**config.mk**
```make
export PLATFORM = asap7
export DESIGN_NAME = product_accumulator_64b
export DESIGN_NICKNAME = d
export VERILOG_FILES = /design/src/rtl/product_accumulator_64b_pkg.sv /design/src/rtl/product_accumulator_64b_adder.sv /design/src/rtl/product_accumulator_64b.sv
export SDC_FILE = /design/constraint.sdc
export NUM_CORES = 1
export LEC_CHECK = 0
export ABC_AREA = 0
export BUFFER_PORTS_ARGS = -buffer_cell BUFx4_ASAP7_75t_R
export CORE_ASPECT_RATIO = 1.75
export CORE_MARGIN = 1
export CORE_UTILIZATION = 61
export CORNER = TC
export DETAILED_ROUTE_END_ITERATION = 8
export GPL_TIMING_DRIVEN = 0
export PLACE_DENSITY_LB_ADDON = 0.08
export REMOVE_ABC_BUFFERS = 1
export SLEW_MARGIN = 20
export SYNTH_ARGS = -nofsm -noshare
export SYNTH_HDL_FRONTEND = slang
export SYNTH_SLANG_ARGS = --single-unit
```
**constraint.sdc**
```tcl
# times in ps, capacitances in fF
create_clock -name clk -period 600 [get_ports clk]
set_input_delay 120 -clock clk [delete_from_list [all_inputs] [get_ports clk]]
set_output_delay 120 -clock clk [all_outputs]
set_load 1 [all_outputs]
```
**src/rtl/product_accumulator_64b_pkg.sv**
```systemverilog
// ============================================================================
// Module  : acc_pkg
// Brief   : Shared state encoding and default widths for the product accumulator.
// Revision: 1.0
// ============================================================================
`default_nettype none

package acc_pkg;

  localparam logic ST_ACCUM = 1'b0;
  localparam logic ST_HOLD  = 1'b1;

  localparam int DEF_PROD_W = 64;
  localparam int DEF_GUARD  = 8;
  localparam int DEF_LENGTH = 16;
  localparam int DEF_CNT_W  = 8;

  localparam int ACC_W = DEF_PROD_W + DEF_GUARD;

endpackage

`default_nettype wire

```
**src/rtl/product_accumulator_64b_adder.sv**
```systemverilog
// ============================================================================
// Module  : acc_adder_72b
// Brief   : Zero-extends one product and adds it to the accumulator; exposes carry-out.
// Revision: 1.0
// ============================================================================
`default_nettype none

module acc_adder_72b #(
  parameter int PROD_W = 64,
  parameter int ACC_W  = 72
) (
  input  logic [ACC_W-1:0]  i_acc,
  input  logic [PROD_W-1:0] i_term,
  output logic [ACC_W-1:0]  o_sum,
  output logic              o_carry
);

  logic [ACC_W:0] w_term_ext;
  logic [ACC_W:0] w_total;

  assign w_term_ext = {{(ACC_W + 1 - PROD_W){1'b0}}, i_term};
  assign w_total    = {1'b0, i_acc} + w_term_ext;
  assign o_sum      = w_total[ACC_W-1:0];
  assign o_carry    = w_total[ACC_W];

endmodule

`default_nettype wire

```
**src/rtl/product_accumulator_64b.sv**
```systemverilog
// ============================================================================
// Module  : product_accumulator_64b
// Brief   : Sums LENGTH (or fewer, on flush) unsigned products into a guarded
//           accumulator and presents each sum on a registered valid/ready port.
// Revision: 1.0
// ============================================================================
`default_nettype none

module product_accumulator_64b
    import acc_pkg::*;
#(
    parameter int PROD_W = DEF_PROD_W,
    parameter int GUARD  = DEF_GUARD,
    parameter int LENGTH = DEF_LENGTH,
    parameter int CNT_W  = DEF_CNT_W
) (
    input  logic                      clk,
    input  logic                      reset,
    input  logic [PROD_W-1:0]         in_product,
    input  logic                      in_valid,
    output logic                      in_ready,
    input  logic                      flush,
    output logic [PROD_W+GUARD-1:0]   out_sum,
    output logic [CNT_W-1:0]          out_count,
    output logic                      out_overflow,
    output logic                      out_valid,
    input  logic                      out_ready
);

    localparam int               c_ACC_W    = PROD_W + GUARD;
    localparam logic [CNT_W-1:0] c_LAST_CNT = CNT_W'(LENGTH - 1);

    logic               r_state;
    logic               w_state_next;
    logic [c_ACC_W-1:0] r_acc;
    logic [c_ACC_W-1:0] w_acc_next;
    logic               w_carry;
    logic [CNT_W-1:0]   r_cnt;
    logic               r_ovf;
    logic               r_in_ready;

    logic               w_accept;
    logic               w_close;
    logic [c_ACC_W-1:0] w_sum_final;
    logic [CNT_W-1:0]   w_count_final;
    logic               w_ovf_final;

    logic [c_ACC_W-1:0] r_out_sum;
    logic [CNT_W-1:0]   r_out_count;
    logic               r_out_overflow;
    logic               r_out_valid;

    acc_adder_72b #(
        .PROD_W (PROD_W),
        .ACC_W  (c_ACC_W)
    ) u_adder (
        .i_acc   (r_acc),
        .i_term  (in_product),
        .o_sum   (w_acc_next),
        .o_carry (w_carry)
    );

    always_ff @(posedge clk or posedge reset) begin
        if (reset) begin
            r_state <= ST_ACCUM;
        end else begin
            r_state <= w_state_next;
        end
    end

    always_comb begin
        w_state_next = r_state;
        case (r_state)
            ST_ACCUM: if (w_close)   w_state_next = ST_HOLD;
            ST_HOLD:  if (out_ready) w_state_next = ST_ACCUM;
        endcase
    end

    // in_ready is only ever high in ACCUM, so an accept implies ACCUM.
    always_comb begin
        w_accept      = in_valid && r_in_ready;
        w_close       = 1'b0;
        if (r_state == ST_ACCUM) begin
            w_close = (w_accept && (r_cnt == c_LAST_CNT)) ||
                      (flush && ((r_cnt != '0) || w_accept));
        end
        w_sum_final   = w_accept ? w_acc_next : r_acc;
        w_count_final = r_cnt + {{(CNT_W-1){1'b0}}, w_accept};
        w_ovf_final   = r_ovf | (w_accept & w_carry);
    end

    always_ff @(posedge clk or posedge reset) begin
        if (reset) begin
            r_in_ready <= 1'b0;
        end else begin
            r_in_ready <= (w_state_next == ST_ACCUM);
        end
    end

    always_ff @(posedge clk or posedge reset) begin
        if (reset) begin
            r_acc <= '0;
            r_cnt <= '0;
            r_ovf <= 1'b0;
        end else if (w_close) begin
            r_acc <= '0;
            r_cnt <= '0;
            r_ovf <= 1'b0;
        end else if (w_accept) begin
            r_acc <= w_acc_next;
            r_cnt <= r_cnt + {{(CNT_W-1){1'b0}}, 1'b1};
            r_ovf <= r_ovf | w_carry;
        end
    end

    always_ff @(posedge clk or posedge reset) begin
        if (reset) begin
            r_out_sum      <= '0;
            r_out_count    <= '0;
            r_out_overflow <= 1'b0;
            r_out_valid    <= 1'b0;
        end else if (w_close) begin
            r_out_sum      <= w_sum_final;
            r_out_count    <= w_count_final;
            r_out_overflow <= w_ovf_final;
            r_out_valid    <= 1'b1;
        end else if ((r_state == ST_HOLD) && out_ready) begin
            r_out_valid    <= 1'b0;
        end
    end

    assign in_ready     = r_in_ready;
    assign out_sum      = r_out_sum;
    assign out_count    = r_out_count;
    assign out_overflow = r_out_overflow;
    assign out_valid    = r_out_valid;

endmodule

`default_nettype wire

```
==> results of run 1 <==
==> cells by family (layout without fill, tap and decap cells) <==
group | after synthesis | count (layout) | synth area share, %
XOR/XNOR | 154 | 154 | 12.0
AO/OA/AOI/OAI | 401 | 401 | 22.4
AND/OR/NAND/NOR | 622 | 623 | 27.2
flip-flops | 165 | 165 | 30.2
buffers and inverters | 251 | 402 | 6.06
other | 1 | 165 | 0.0212
adder cells (fa/ha/maj) | 32 | 32 | 2.07
==> layout make-up <==
cell class / instances / area, um2
timing repair buffer: 171 / 20.0
fill: 1862 / 90.1
multi-input combinational: 1210 / 132
tap: 178 / 5.19
sequential: 165 / 62.5
inverter: 199 / 8.78
tie: 165 / 7.22
clock inverter: 10 / 1.68
clock buffer: 22 / 6.11
==> worst register-to-register path, delay by kind of cell, from the launching register on <==
kind            cells  stage delay, ps
flops               1              60
simple gates        6             229
buf+inv             7             196
compound gates      2              65
==> Yosys cell counts, drive strengths merged (2+ instances only) <==
library cell | count | area [um2]
OA31 | 14 | 3.06
NOR2 | 11 | 0.962
AND4 | 25 | 2.55
OAI21 | 28 | 3.27
AO31 | 12 | 2.80
AO211 | 10 | 2.33
AND3 | 86 | 7.54
OA22 | 4 | 0.583
AOI211 | 5 | 0.875
AOI21 | 13 | 1.52
AND5 | 4 | 0.467
AO21 | 192 | 16.8
XOR2 | 23 | 3.69
INV | 199 | 8.72
AO221 | 21 | 3.09
AOI221 | 2 | 0.408
OR4 | 10 | 1.02
XNOR2 | 131 | 21.2
AO32 | 10 | 1.17
BUF | 52 | 3.81
AO22 | 9 | 1.20
NAND2 | 55 | 4.81
OR3 | 43 | 3.76
OA21 | 39 | 3.98
AND2 | 342 | 29.9
DFFASRHQN | 165 | 62.5
OR2 | 31 | 2.71
AO222 | 3 | 0.525
NOR3 | 5 | 0.933
MAJ | 31 | 4.07
NAND3 | 9 | 1.44
OA211 | 37 | 4.32
==> registers in the layout (all words and copies together), names as in the netlist <==
name and cells:
out_overflow 1, r_state 1, r_ovf 1, out_count 8
in_ready 1, out_valid 1, r_cnt 8, r_acc 72
out_sum 72
==> worst paths after layout <==
path | from | end | slack, ps | cells past startpoint
setup reg to reg | in_ready | out_sum[68] | 29 | 15
hold / removal | out_ready | out_valid | 57 | 2
max in group asynchronous | reset | out_sum[57] | 419 | 3
hold reg to reg | out_valid | out_valid | 61 | 1
setup / recovery | in_ready | out_sum[68] | 29 | 15
min in group asynchronous | reset | out_sum[14] | 60 | 2
==> per-layer routing <==
metal | up-vias | track usage [%]
M1 | 5891 | -
M5 | 2 | 4.81
M3 | 901 | 32.1
M4 | 140 | 3.68
M6 | 0 | 0
M7 | - | 0
M2 | 8545 | 26.0
==> what timing repair did <==
action / in CTS / in global routing
gates resized for setup: 3 / 1
pin swaps: 1 / 0
endpoints found under the setup margin: 113 / 1
gates cloned: 1 / 0
setup buffers: 0 / 0
==> metrics by stage <==
stage	instance area [um2]	util (%)	cells
after floorplan	210	-	1738
after global placement	231	69.2	2067
after detailed placement	235	70.6	2087
after CTS	243	73.0	2120
after global routing	243	73.0	2120
final	243	73.0	2120
==> power by group through the flow <==
stage / sequential, mW / clock [mW] / combinational [mW]
3_3_place_gp: 0.560 / 0 / 1.53
5_1_grt: 0.563 / 0.390 / 1.63
2_1_floorplan: 0.548 / 0 / 1.25
4_1_cts: 0.556 / 0.380 / 1.57
6_report: 0.555 / 0.378 / 1.57
3_5_place_dp: 0.561 / 0 / 1.56
==> cell usage in the layout (no fill, tap or decap), drive strengths merged, types with 37 or more instances in the layout <==
master / netlist / routed
AND2: 342 / 342
AND3: 86 / 86
AO21: 192 / 192
BUF: 52 / 193
DFFASRHQN: 165 / 165
INV: 199 / 206
NAND2: 55 / 56
OA21: 39 / 39
OA211: 37 / 37
OR3: 43 / 43
TIEHI: 1 / 165
XNOR2: 131 / 131
==> reports/qor.yml, run 1 <==
status: "finished, final reports clean"
drt_first_pass_iters: 4
clkLatencyLatePin_ps: 83
power_density_nw_per_um2: 10300
slowest_delay_ps: 60
wl_per_cell_um: 2.26
ys_seq_area_share_pct: 30.2
place_congestion: 0.649
wl_um: 4800
timing.fmax_ghz: 1.75
crit_family: "simple AND/OR/NAND/NOR gates"
fin_crit_sh_pct: 95.1
postSynthAreaPerCell_um2: 0.127
start_kind: "register"
rows: 89
dp_slack_ps: -144
arrival_ps: 630
power_mw: 2.51
final.setup.tns_ps: 0
slew_violations: 0
intPower_mw: 1.54
switching_share_pct: 38.6
clockPowerShare_pct: 15.1
hpwl_um: 3880
synth_seq_cells: 165
crit_buf_inv: 7
cpMostUsedCell: "BUFx6f"
cts_made_buffers: 17
crit_fanout: 21
cts_buffer_depth: 2
cts_tree: "done"
fin_skew_ps: 8.52
die_h_um: 26.4
syn_area_um2: 207
fin_crit_ps: 571
syn_to_final_growth_pct: 17.7
endpoint_kind: "register"
yosys_warnings: 1
route.layer.m2.wl_um: 1450
path_class: "register to register"
p_leak_nw: 196
netSwitchingPower_mw: 0.968
ant_nets: 0
cts_max_level: 4
via_per_inst: 7.30
hold_class: "primary input to register"
path_cells: "INVx2 > NAND2x2 > OR4x1 > OR2x2 > INVx1 > AO22x2 > NAND2x2 > BUFx6f > BUFx6f > BUFx6f > BUFx6f > BUFx6f > OR3x1 > OAI21x1 > OR3x1"
relSlewSlack_pct: 39.7
clock_sinks: 165
drive_gt1_share_pct: 45.6
grt_overflow_total: 0
first_global_vias: 14685
cts_root_buf: "BUFx8"
synth_ff_type: "DFFASRHQNx1"
syn-instance-count: 1626
vias: 15479
rsz0062_at_grt: "false"
synth.distinct_cells: 45
io_pins: 152
die_area_um2: 420
final_net_count: 1999
dr_wl_m3_um: 2680
clkTransAtPathRegs_ps: 14
comb_power_share_pct: 62.8
finalHoldViolations: 0
fin_ws_ps: 29.1
fp.dieW_um: 15.9
cp.required_ps: 659
cpMaxStageDelayCell: "DFFASRHQNx1"
drcViolationCount: 0
ir_worst_vdd_uv: 3810
grt_pass1_wl_um: 7330
cts_hold_buf: 0
tightest_slew_ps: 193
finalSetupViolations: 0
dr_wl_m4_um: 441
core_um2: 333
max_cap_violations: 0
grt_use_total_pct: 13.8
portBuffers: 151
async_reset_ff_share_pct: 100
first_iter_violations: 328
p_seq_share_pct: 22.2
antenna_cells: 0
grt_max_degree: 46
floorplan.initialDensity_pct: 62.0
whs_ps: 57.1
(Power assumes the default switching activity.)
==> inputs of run 2 (changes only) <==
--- a/config.mk
+++ b/config.mk
@@ -18,4 +18,6 @@
 export SLEW_MARGIN = 20
 export SYNTH_ARGS = -nofsm -noshare
 export SYNTH_HDL_FRONTEND = slang
+export SYNTH_HIERARCHICAL = 1
+export SYNTH_MINIMUM_KEEP_SIZE = 0
 export SYNTH_SLANG_ARGS = --single-unit
==> reports/qor.yml, run 2 <==
status: "finished, final reports clean"
die_area_um2: 441  # +5.0%
cts_resized: 0  # -3
synth_top_area_share_pct: 28.6  # -1.6 points
grt_use_total_pct: 13.9  # +0.060 points
yosys-top-cells-area: "DFFASRHQNx1, OA221x2, AO21x1, XOR2x2, AND2x2"
fin_ws_ps: 27.6  # -1.53 ps
final_net_count: 1988  # -0.55%
grt_overflow_total: 0  # unchanged
first_iter_violations: 358  # +9.1%
synth_seq_cells: 165  # unchanged
power_density_nw_per_um2: 12800  # +24%
cts_hold_buf: 0  # unchanged
drt_first_pass_iters: 4  # unchanged
first_global_vias: 15375  # +4.7%
ys_seq_area_share_pct: 28.6  # -1.6 points
synth_compound_area_share_pct: 34.2  # +12 points
yosys_warnings: 33  # +32
cts_made_buffers: 17  # unchanged
whs_ps: 54.4  # -2.78 ps
syn-instance-count: 1612  # -0.86%
synth.distinct_cells: 45  # unchanged
critPathLaunch: "in_valid"
clkLatencyLatePin_ps: 85  # about the same
cts_buffer_depth: 2  # unchanged
finalHoldViolations: 0  # unchanged
vias: 16359  # +5.7%
fp.dieW_um: 16.3  # +2.4%
ant_nets: 0  # unchanged
arrival_ps: 641  # +11 ps
mostFrequentLayoutCells: "AO21x1, INVx1, DFFASRHQNx1, TIEHIx1, BUFx4"
io_pins: 152  # unchanged
core_um2: 354  # +6.2%
regArea_um2: 62.5  # unchanged
synth_fa_ha_area_share_pct: 3.58  # +1.5 points
tightest_slew_ps: 191  # -2.49 ps
fin_skew_ps: 11.3  # +2.82 ps
finalSetupViolations: 0  # unchanged
synth_comb_area_leader: "compound AO/OA/AOI/OAI gates"
max_cap_violations: 0  # unchanged
grt_max_degree: 76  # +65%
place_congestion: 0.648  # -0.11%
endpoint_kind: "register"
cts_tree: "done"
fin_crit_sh_pct: 95.4  # +0.26 points
multi_input_area_um2: 141  # +6.7%
async_reset_ff_share_pct: 100  # unchanged
cts_root_buf: "BUFx8"
post-route-cell-area_um2: 258  # +6.1%
drcViolationCount: 0  # unchanged
die_h_um: 27.0  # +2.6%
synth_top_cell_by_area: "DFFASRHQNx1"
grt_pass1_wl_um: 7810  # +6.5%
floorplan.initialDensity_pct: 61.7  # -0.33 points
final_common_cell: "AO21x1"
dp_slack_ps: -43.3  # +100 ps
synth_ff_type: "DFFASRHQNx1"
wl_um: 5080  # +6.0%
wl_per_cell_um: 2.40  # +6.3%
rows: 92  # +3.4%
yosysMostFrequentCell: "AO21x1"
syn_to_final_growth_pct: 18.2
yosys-top-cells-count: "AO21x1, INVx1, DFFASRHQNx1"
p_leak_nw: 190  # -3.1%
cts_setup_buffers: 0  # unchanged
synthSimpleGateAreaFrac_pct: 16.5  # -11 points
antenna_cells: 0  # unchanged
placed_cell_area_um2: 250  # +6.2%
reg2reg_from: "r_cnt[2]"
power_mw: 3.29  # +31%
cp.required_ps: 669  # +10 ps
fill_cells: 1915  # +2.8%
ir_worst_vdd_uv: 3810  # +0.24%
fin_crit_ps: 572  # +1.53 ps
postSynthAreaPerCell_um2: 0.135  # +6.5%
portBuffers: 151  # unchanged
relSlewSlack_pct: 40.5  # +0.78 points
hp-start: "out_ready"
clock_sinks: 165  # unchanged
drive_gt1_share_pct: 39.5  # -6.1 points
slew_violations: 0  # unchanged
timing.fmax_ghz: 1.75  # -0.27%
start_kind: "primary input"
syn_area_um2: 218  # +5.6%
hpwl_um: 4140  # +6.9%
crit_fanout: 75  # +260%
rsz0062_at_grt: "false"
path_class: "primary input to register"
clkTransAtPathRegs_ps: 16  # +3 ps
via_per_inst: 7.73  # +5.9%
hold_class: "primary input to register"
cts_max_level: 4  # unchanged
synthXorXnorAreaFrac_pct: 10.2  # -1.8 points
[run 2: changes by cell type in the layout (fill, tap and decap cells not counted), moves of 38 or more]
| cell | previous run | this run |
|---|---|---|
| AND2x2 | 342 | 145 |
| AOI21x1 | 13 | 85 |
| BUFx6f | 12 | 54 |
| NAND2x1 | 54 | 16 |
| NOR2x1 | 11 | 87 |
| OA221x2 | 1 | 82 |
| OAI21x1 | 28 | 76 |
| XNOR2x2 | 121 | 33 |
| XOR2x2 | 23 | 98 |
[run 2: area by class of cell]
| class | count | share of cell area (%) |
|---|---|---|
| clock buffers | 19 | 2.16 |
| clock inverters | 13 | 1.01 |
| inverters | 182 | 3.11 |
| multi-input cells | 1174 | 54.5 |
| flip-flops and latches | 165 | 24.2 |
| well taps | 184 | 2.08 |
| tie cells | 165 | 2.80 |
| repair buffers | 213 | 10.1 |
[run 2: kinds of logic (layout without fill, tap and decap cells)]
logic type      after synthesis  after routing
other cells                   1            165
fa+ha+maj                    59             59
buf+inv                     272            427
compound gates              579            579
xor+xnor                    138            138
flops                       165            165
simple gates                398            398
[run 2: report_power, final]
| part | internal (mW) | switching [mW] |
|---|---|---|
| Clock | 0.210 | 0.158 |
| Combinational | 1.10 | 1.19 |
| Sequential | 0.557 | 0.0829 |
[run 2: path summary, 6_finish.rpt]
check / depth (start not counted) / to / slack, ps
max in group asynchronous: 4 / r_acc[19] / 369
worst max register to register: 12 / r_acc[65] / 107
worst min register to register: 1 / out_valid / 61
min in group asynchronous: 2 / out_count[2] / 66
worst min-delay path: 2 / r_state / 54
worst max-delay path: 13 / r_acc[65] / 28
[run 2: critical path, cell delays in order]
cell and delay (ps):
BUFx4 71, INVx1 48, OR5x1 77, BUFx6f 34
BUFx6f 25, OAI22x1 55, BUFx6f 41, BUFx6f 27
BUFx6f 24, BUFx6f 25, BUFx6f 24, BUFx6f 23
NOR2x1 13
[run 2: through the flow]
| stage | utilization, % | std cells | TNS (ps) |
|---|---|---|---|
| 2_1_floorplan | - | 1686 | -136673 |
| 3_3_place_gp | 67.6 | 2021 | -243420 |
| 3_5_place_dp | 70.6 | 2083 | -672 |
| 4_1_cts | 72.9 | 2115 | 0 |
| 5_1_grt | 72.9 | 2115 | 0 |
| 6_report | 72.9 | 2115 | 0 |
[run 2: layer usage]
metal	track usage [%]	routed length [um]
M4	2.93	352
M5	4.17	191
M3	34.2	2990
M6	0	0
M7	0.139	5
M2	25.0	1540
==> inputs of run 3 (changes only) <==
--- a/config.mk
+++ b/config.mk
@@ -15,6 +15,7 @@
 export GPL_TIMING_DRIVEN = 0
 export PLACE_DENSITY_LB_ADDON = 0.08
 export REMOVE_ABC_BUFFERS = 1
+export SETUP_SLACK_MARGIN = 50.0
 export SLEW_MARGIN = 20
 export SYNTH_ARGS = -nofsm -noshare
 export SYNTH_HDL_FRONTEND = slang
==> constraint.sdc (replaced) <==
# times in ps, capacitances in fF
create_clock -name clk -period 560 [get_ports clk]
set_input_delay 112 -clock clk [delete_from_list [all_inputs] [get_ports clk]]
set_output_delay 112 -clock clk [all_outputs]
set_load 1 [all_outputs]
==> reports/qor.yml, run 3 (same netlist as run 2, synthesis figures left out) <==
status: "finished, final reports clean"
cts_tree: "done"
switching_share_pct: 43.3  # about the same
p_seq_share_pct: 19.4  # about the same
max_cap_violations: 0  # unchanged
drive_gt1_share_pct: 39.6  # +0.063 points
rows: 92  # unchanged
fin_skew_ps: 12.2  # +0.889 ps
cts_made_buffers: 17  # unchanged
clock_sinks: 165  # unchanged
worstHoldEndpoint: "r_state"
r2r_end: "out_sum[45]"
post-route-cell-area_um2: 258  # about the same
clkTransAtPathRegs_ps: 16  # about the same
fp.dieW_um: 16.3  # unchanged
hold_class: "primary input to register"
netSwitchingPower_mw: 1.53  # +7.2%
io_pins: 152  # unchanged
power_density_nw_per_um2: 13700  # +7.2%
portBuffers: 151  # unchanged
cts_hold_buf: 0  # unchanged
die_h_um: 27.0  # unchanged
wl_um: 5090  # +0.20%
cts_max_level: 4  # unchanged
tightest_slew_ps: 167  # -23.1 ps
final_net_count: 1990  # +0.10%
first_iter_violations: 387  # +8.1%
stdcell_count: 2117  # +0.095%
reg2reg_depth: 10  # -2
finalSetupViolations: 0  # unchanged
floorplan.initialDensity_pct: 61.7  # unchanged
dp.cells: 2083  # unchanged
timing.fmax_ghz: 2.00
via_per_inst: 7.72  # -0.22%
endpoint_kind: "register"
clockPowerShare_pct: 11.2  # about the same
fin_crit_ps: 499
drcViolationCount: 0  # unchanged
grt_max_degree: 76  # unchanged
cts_buffer_depth: 2  # unchanged
holdPathStages: 2  # unchanged
intPower_mw: 2.00  # +7.3%
drt_first_pass_iters: 4  # unchanged
vias: 16338  # -0.13%
finalHoldViolations: 0  # unchanged
cp.required_ps: 629  # -40 ps
place_congestion: 0.648  # unchanged
p_leak_nw: 191  # +0.16%
grt_use_total_pct: 13.9  # about the same
start_kind: "primary input"
fin_ws_ps: 60.7  # +33.1 ps
relSlewSlack_pct: 47.7  # +7.2 points
final.setup.tns_ps: 0  # unchanged
arrival_ps: 568  # -73 ps
power_mw: 3.53  # +7.3%
grt_pass1_wl_um: 7810  # about the same
placed_cell_area_um2: 250  # unchanged
syn_to_final_growth_pct: 18.3  # about the same
hp-start: "out_ready"
crit_fanout: 75  # unchanged
path_class: "primary input to register"
rsz0062_at_grt: "false"
reg2reg_from: "in_ready"
dp_slack_ps: -75.3  # -32.0 ps
ant_nets: 0  # unchanged
final_common_cell: "AO21x1"
core_um2: 354  # unchanged
slew_violations: 0  # unchanged
ir_worst_vdd_uv: 4100  # +7.4%
mostFrequentLayoutCells: "AO21x1, INVx1, DFFASRHQNx1, TIEHIx1, BUFx4"
clkLatencyLatePin_ps: 86  # about the same
grt_overflow_total: 0  # unchanged
die_area_um2: 441  # unchanged
first_global_vias: 15386  # +0.072%
ff2ff_setup_slack_ps: 78  # -29 ps
hpwl_um: 4140  # unchanged
wl_per_cell_um: 2.41  # +0.10%
comb_power_share_pct: 69.4  # about the same
fin_crit_sh_pct: 89.2
antenna_cells: 0  # unchanged
cts_root_buf: "BUFx8"
-- run 3: cell count changes in the layout (fill, tap and decap cells not counted), sizes merged --
cell	before	now
BUF	232	234
-- run 3: final cells by class --
type	instances	area (um2)
clock inverters	13	2.61
repair buffers	215	26.3
flip-flops and latches	165	62.5
clock buffers	19	5.58
multi-input cells	1174	141
well taps	184	5.37
inverters	182	8.03
tie cells	165	7.22
fillers	1915	95.7
-- run 3: repair_timing --
action | in CTS | in global routing
gates resized for setup | 2 | 0
setup buffers | 2 | 0
setup endpoints to repair | 31 | 0
-- run 3: stage by stage --
| stage | hold slack [ps] | util (%) |
|---|---|---|
| 6_report | 46.2 | 73.0 |
| 5_1_grt | 42.0 | 73.0 |
| 4_1_cts | 38.2 | 73.0 |
| 3_5_place_dp | 59.9 | 70.6 |
| 3_3_place_gp | 60.0 | 67.6 |
| 2_1_floorplan | 57.3 | - |
-- run 3: how the worst max path moves through the flow --
stage | from | end | slack (ps) | depth (start not counted)
2_1_floorplan | r_cnt[4] | out_count[0] | -899 | 4
3_3_place_gp | in_valid | out_sum[66] | -1460 | 5
3_5_place_dp | in_valid | r_acc[70] | -75 | 13
4_1_cts | in_valid | r_acc[70] | 69 | 13
5_1_grt | in_valid | r_acc[45] | 55 | 13
6_report | in_valid | r_acc[53] | 61 | 13
-- run 3: layer usage --
metal | vias to the layer above | GRT usage, % | wire (um)
M1 | 6162 | - | -
M2 | 9157 | 25.0 | 1550
M3 | 866 | 34.2 | 2990
M4 | 149 | 2.93 | 345
M5 | 2 | 4.17 | 202
M6 | 2 | 0 | 0
M7 | - | 0.139 | 5
-- run 3: worst max-delay path, stage by stage --
cell and delay (ps):
BUFx5 54, INVx1 45, OR5x1 76, BUFx6f 34
BUFx6f 25, OAI22x1 21, BUFx3 25, BUFx6f 22
BUFx6f 26, BUFx6f 27, BUFx6f 26, BUFx6f 26
NOR2x1 14
-- run 3: power groups by stage --
stage                     logic [mW]  clock network [mW]  registers (mW)
after global placement          2.31                   0           0.693
after detailed placement        2.44                   0           0.695
after floorplan                 1.94                   0           0.685
after CTS                       2.45               0.398           0.687
final                           2.45               0.395           0.686
after global routing            2.55               0.408           0.695
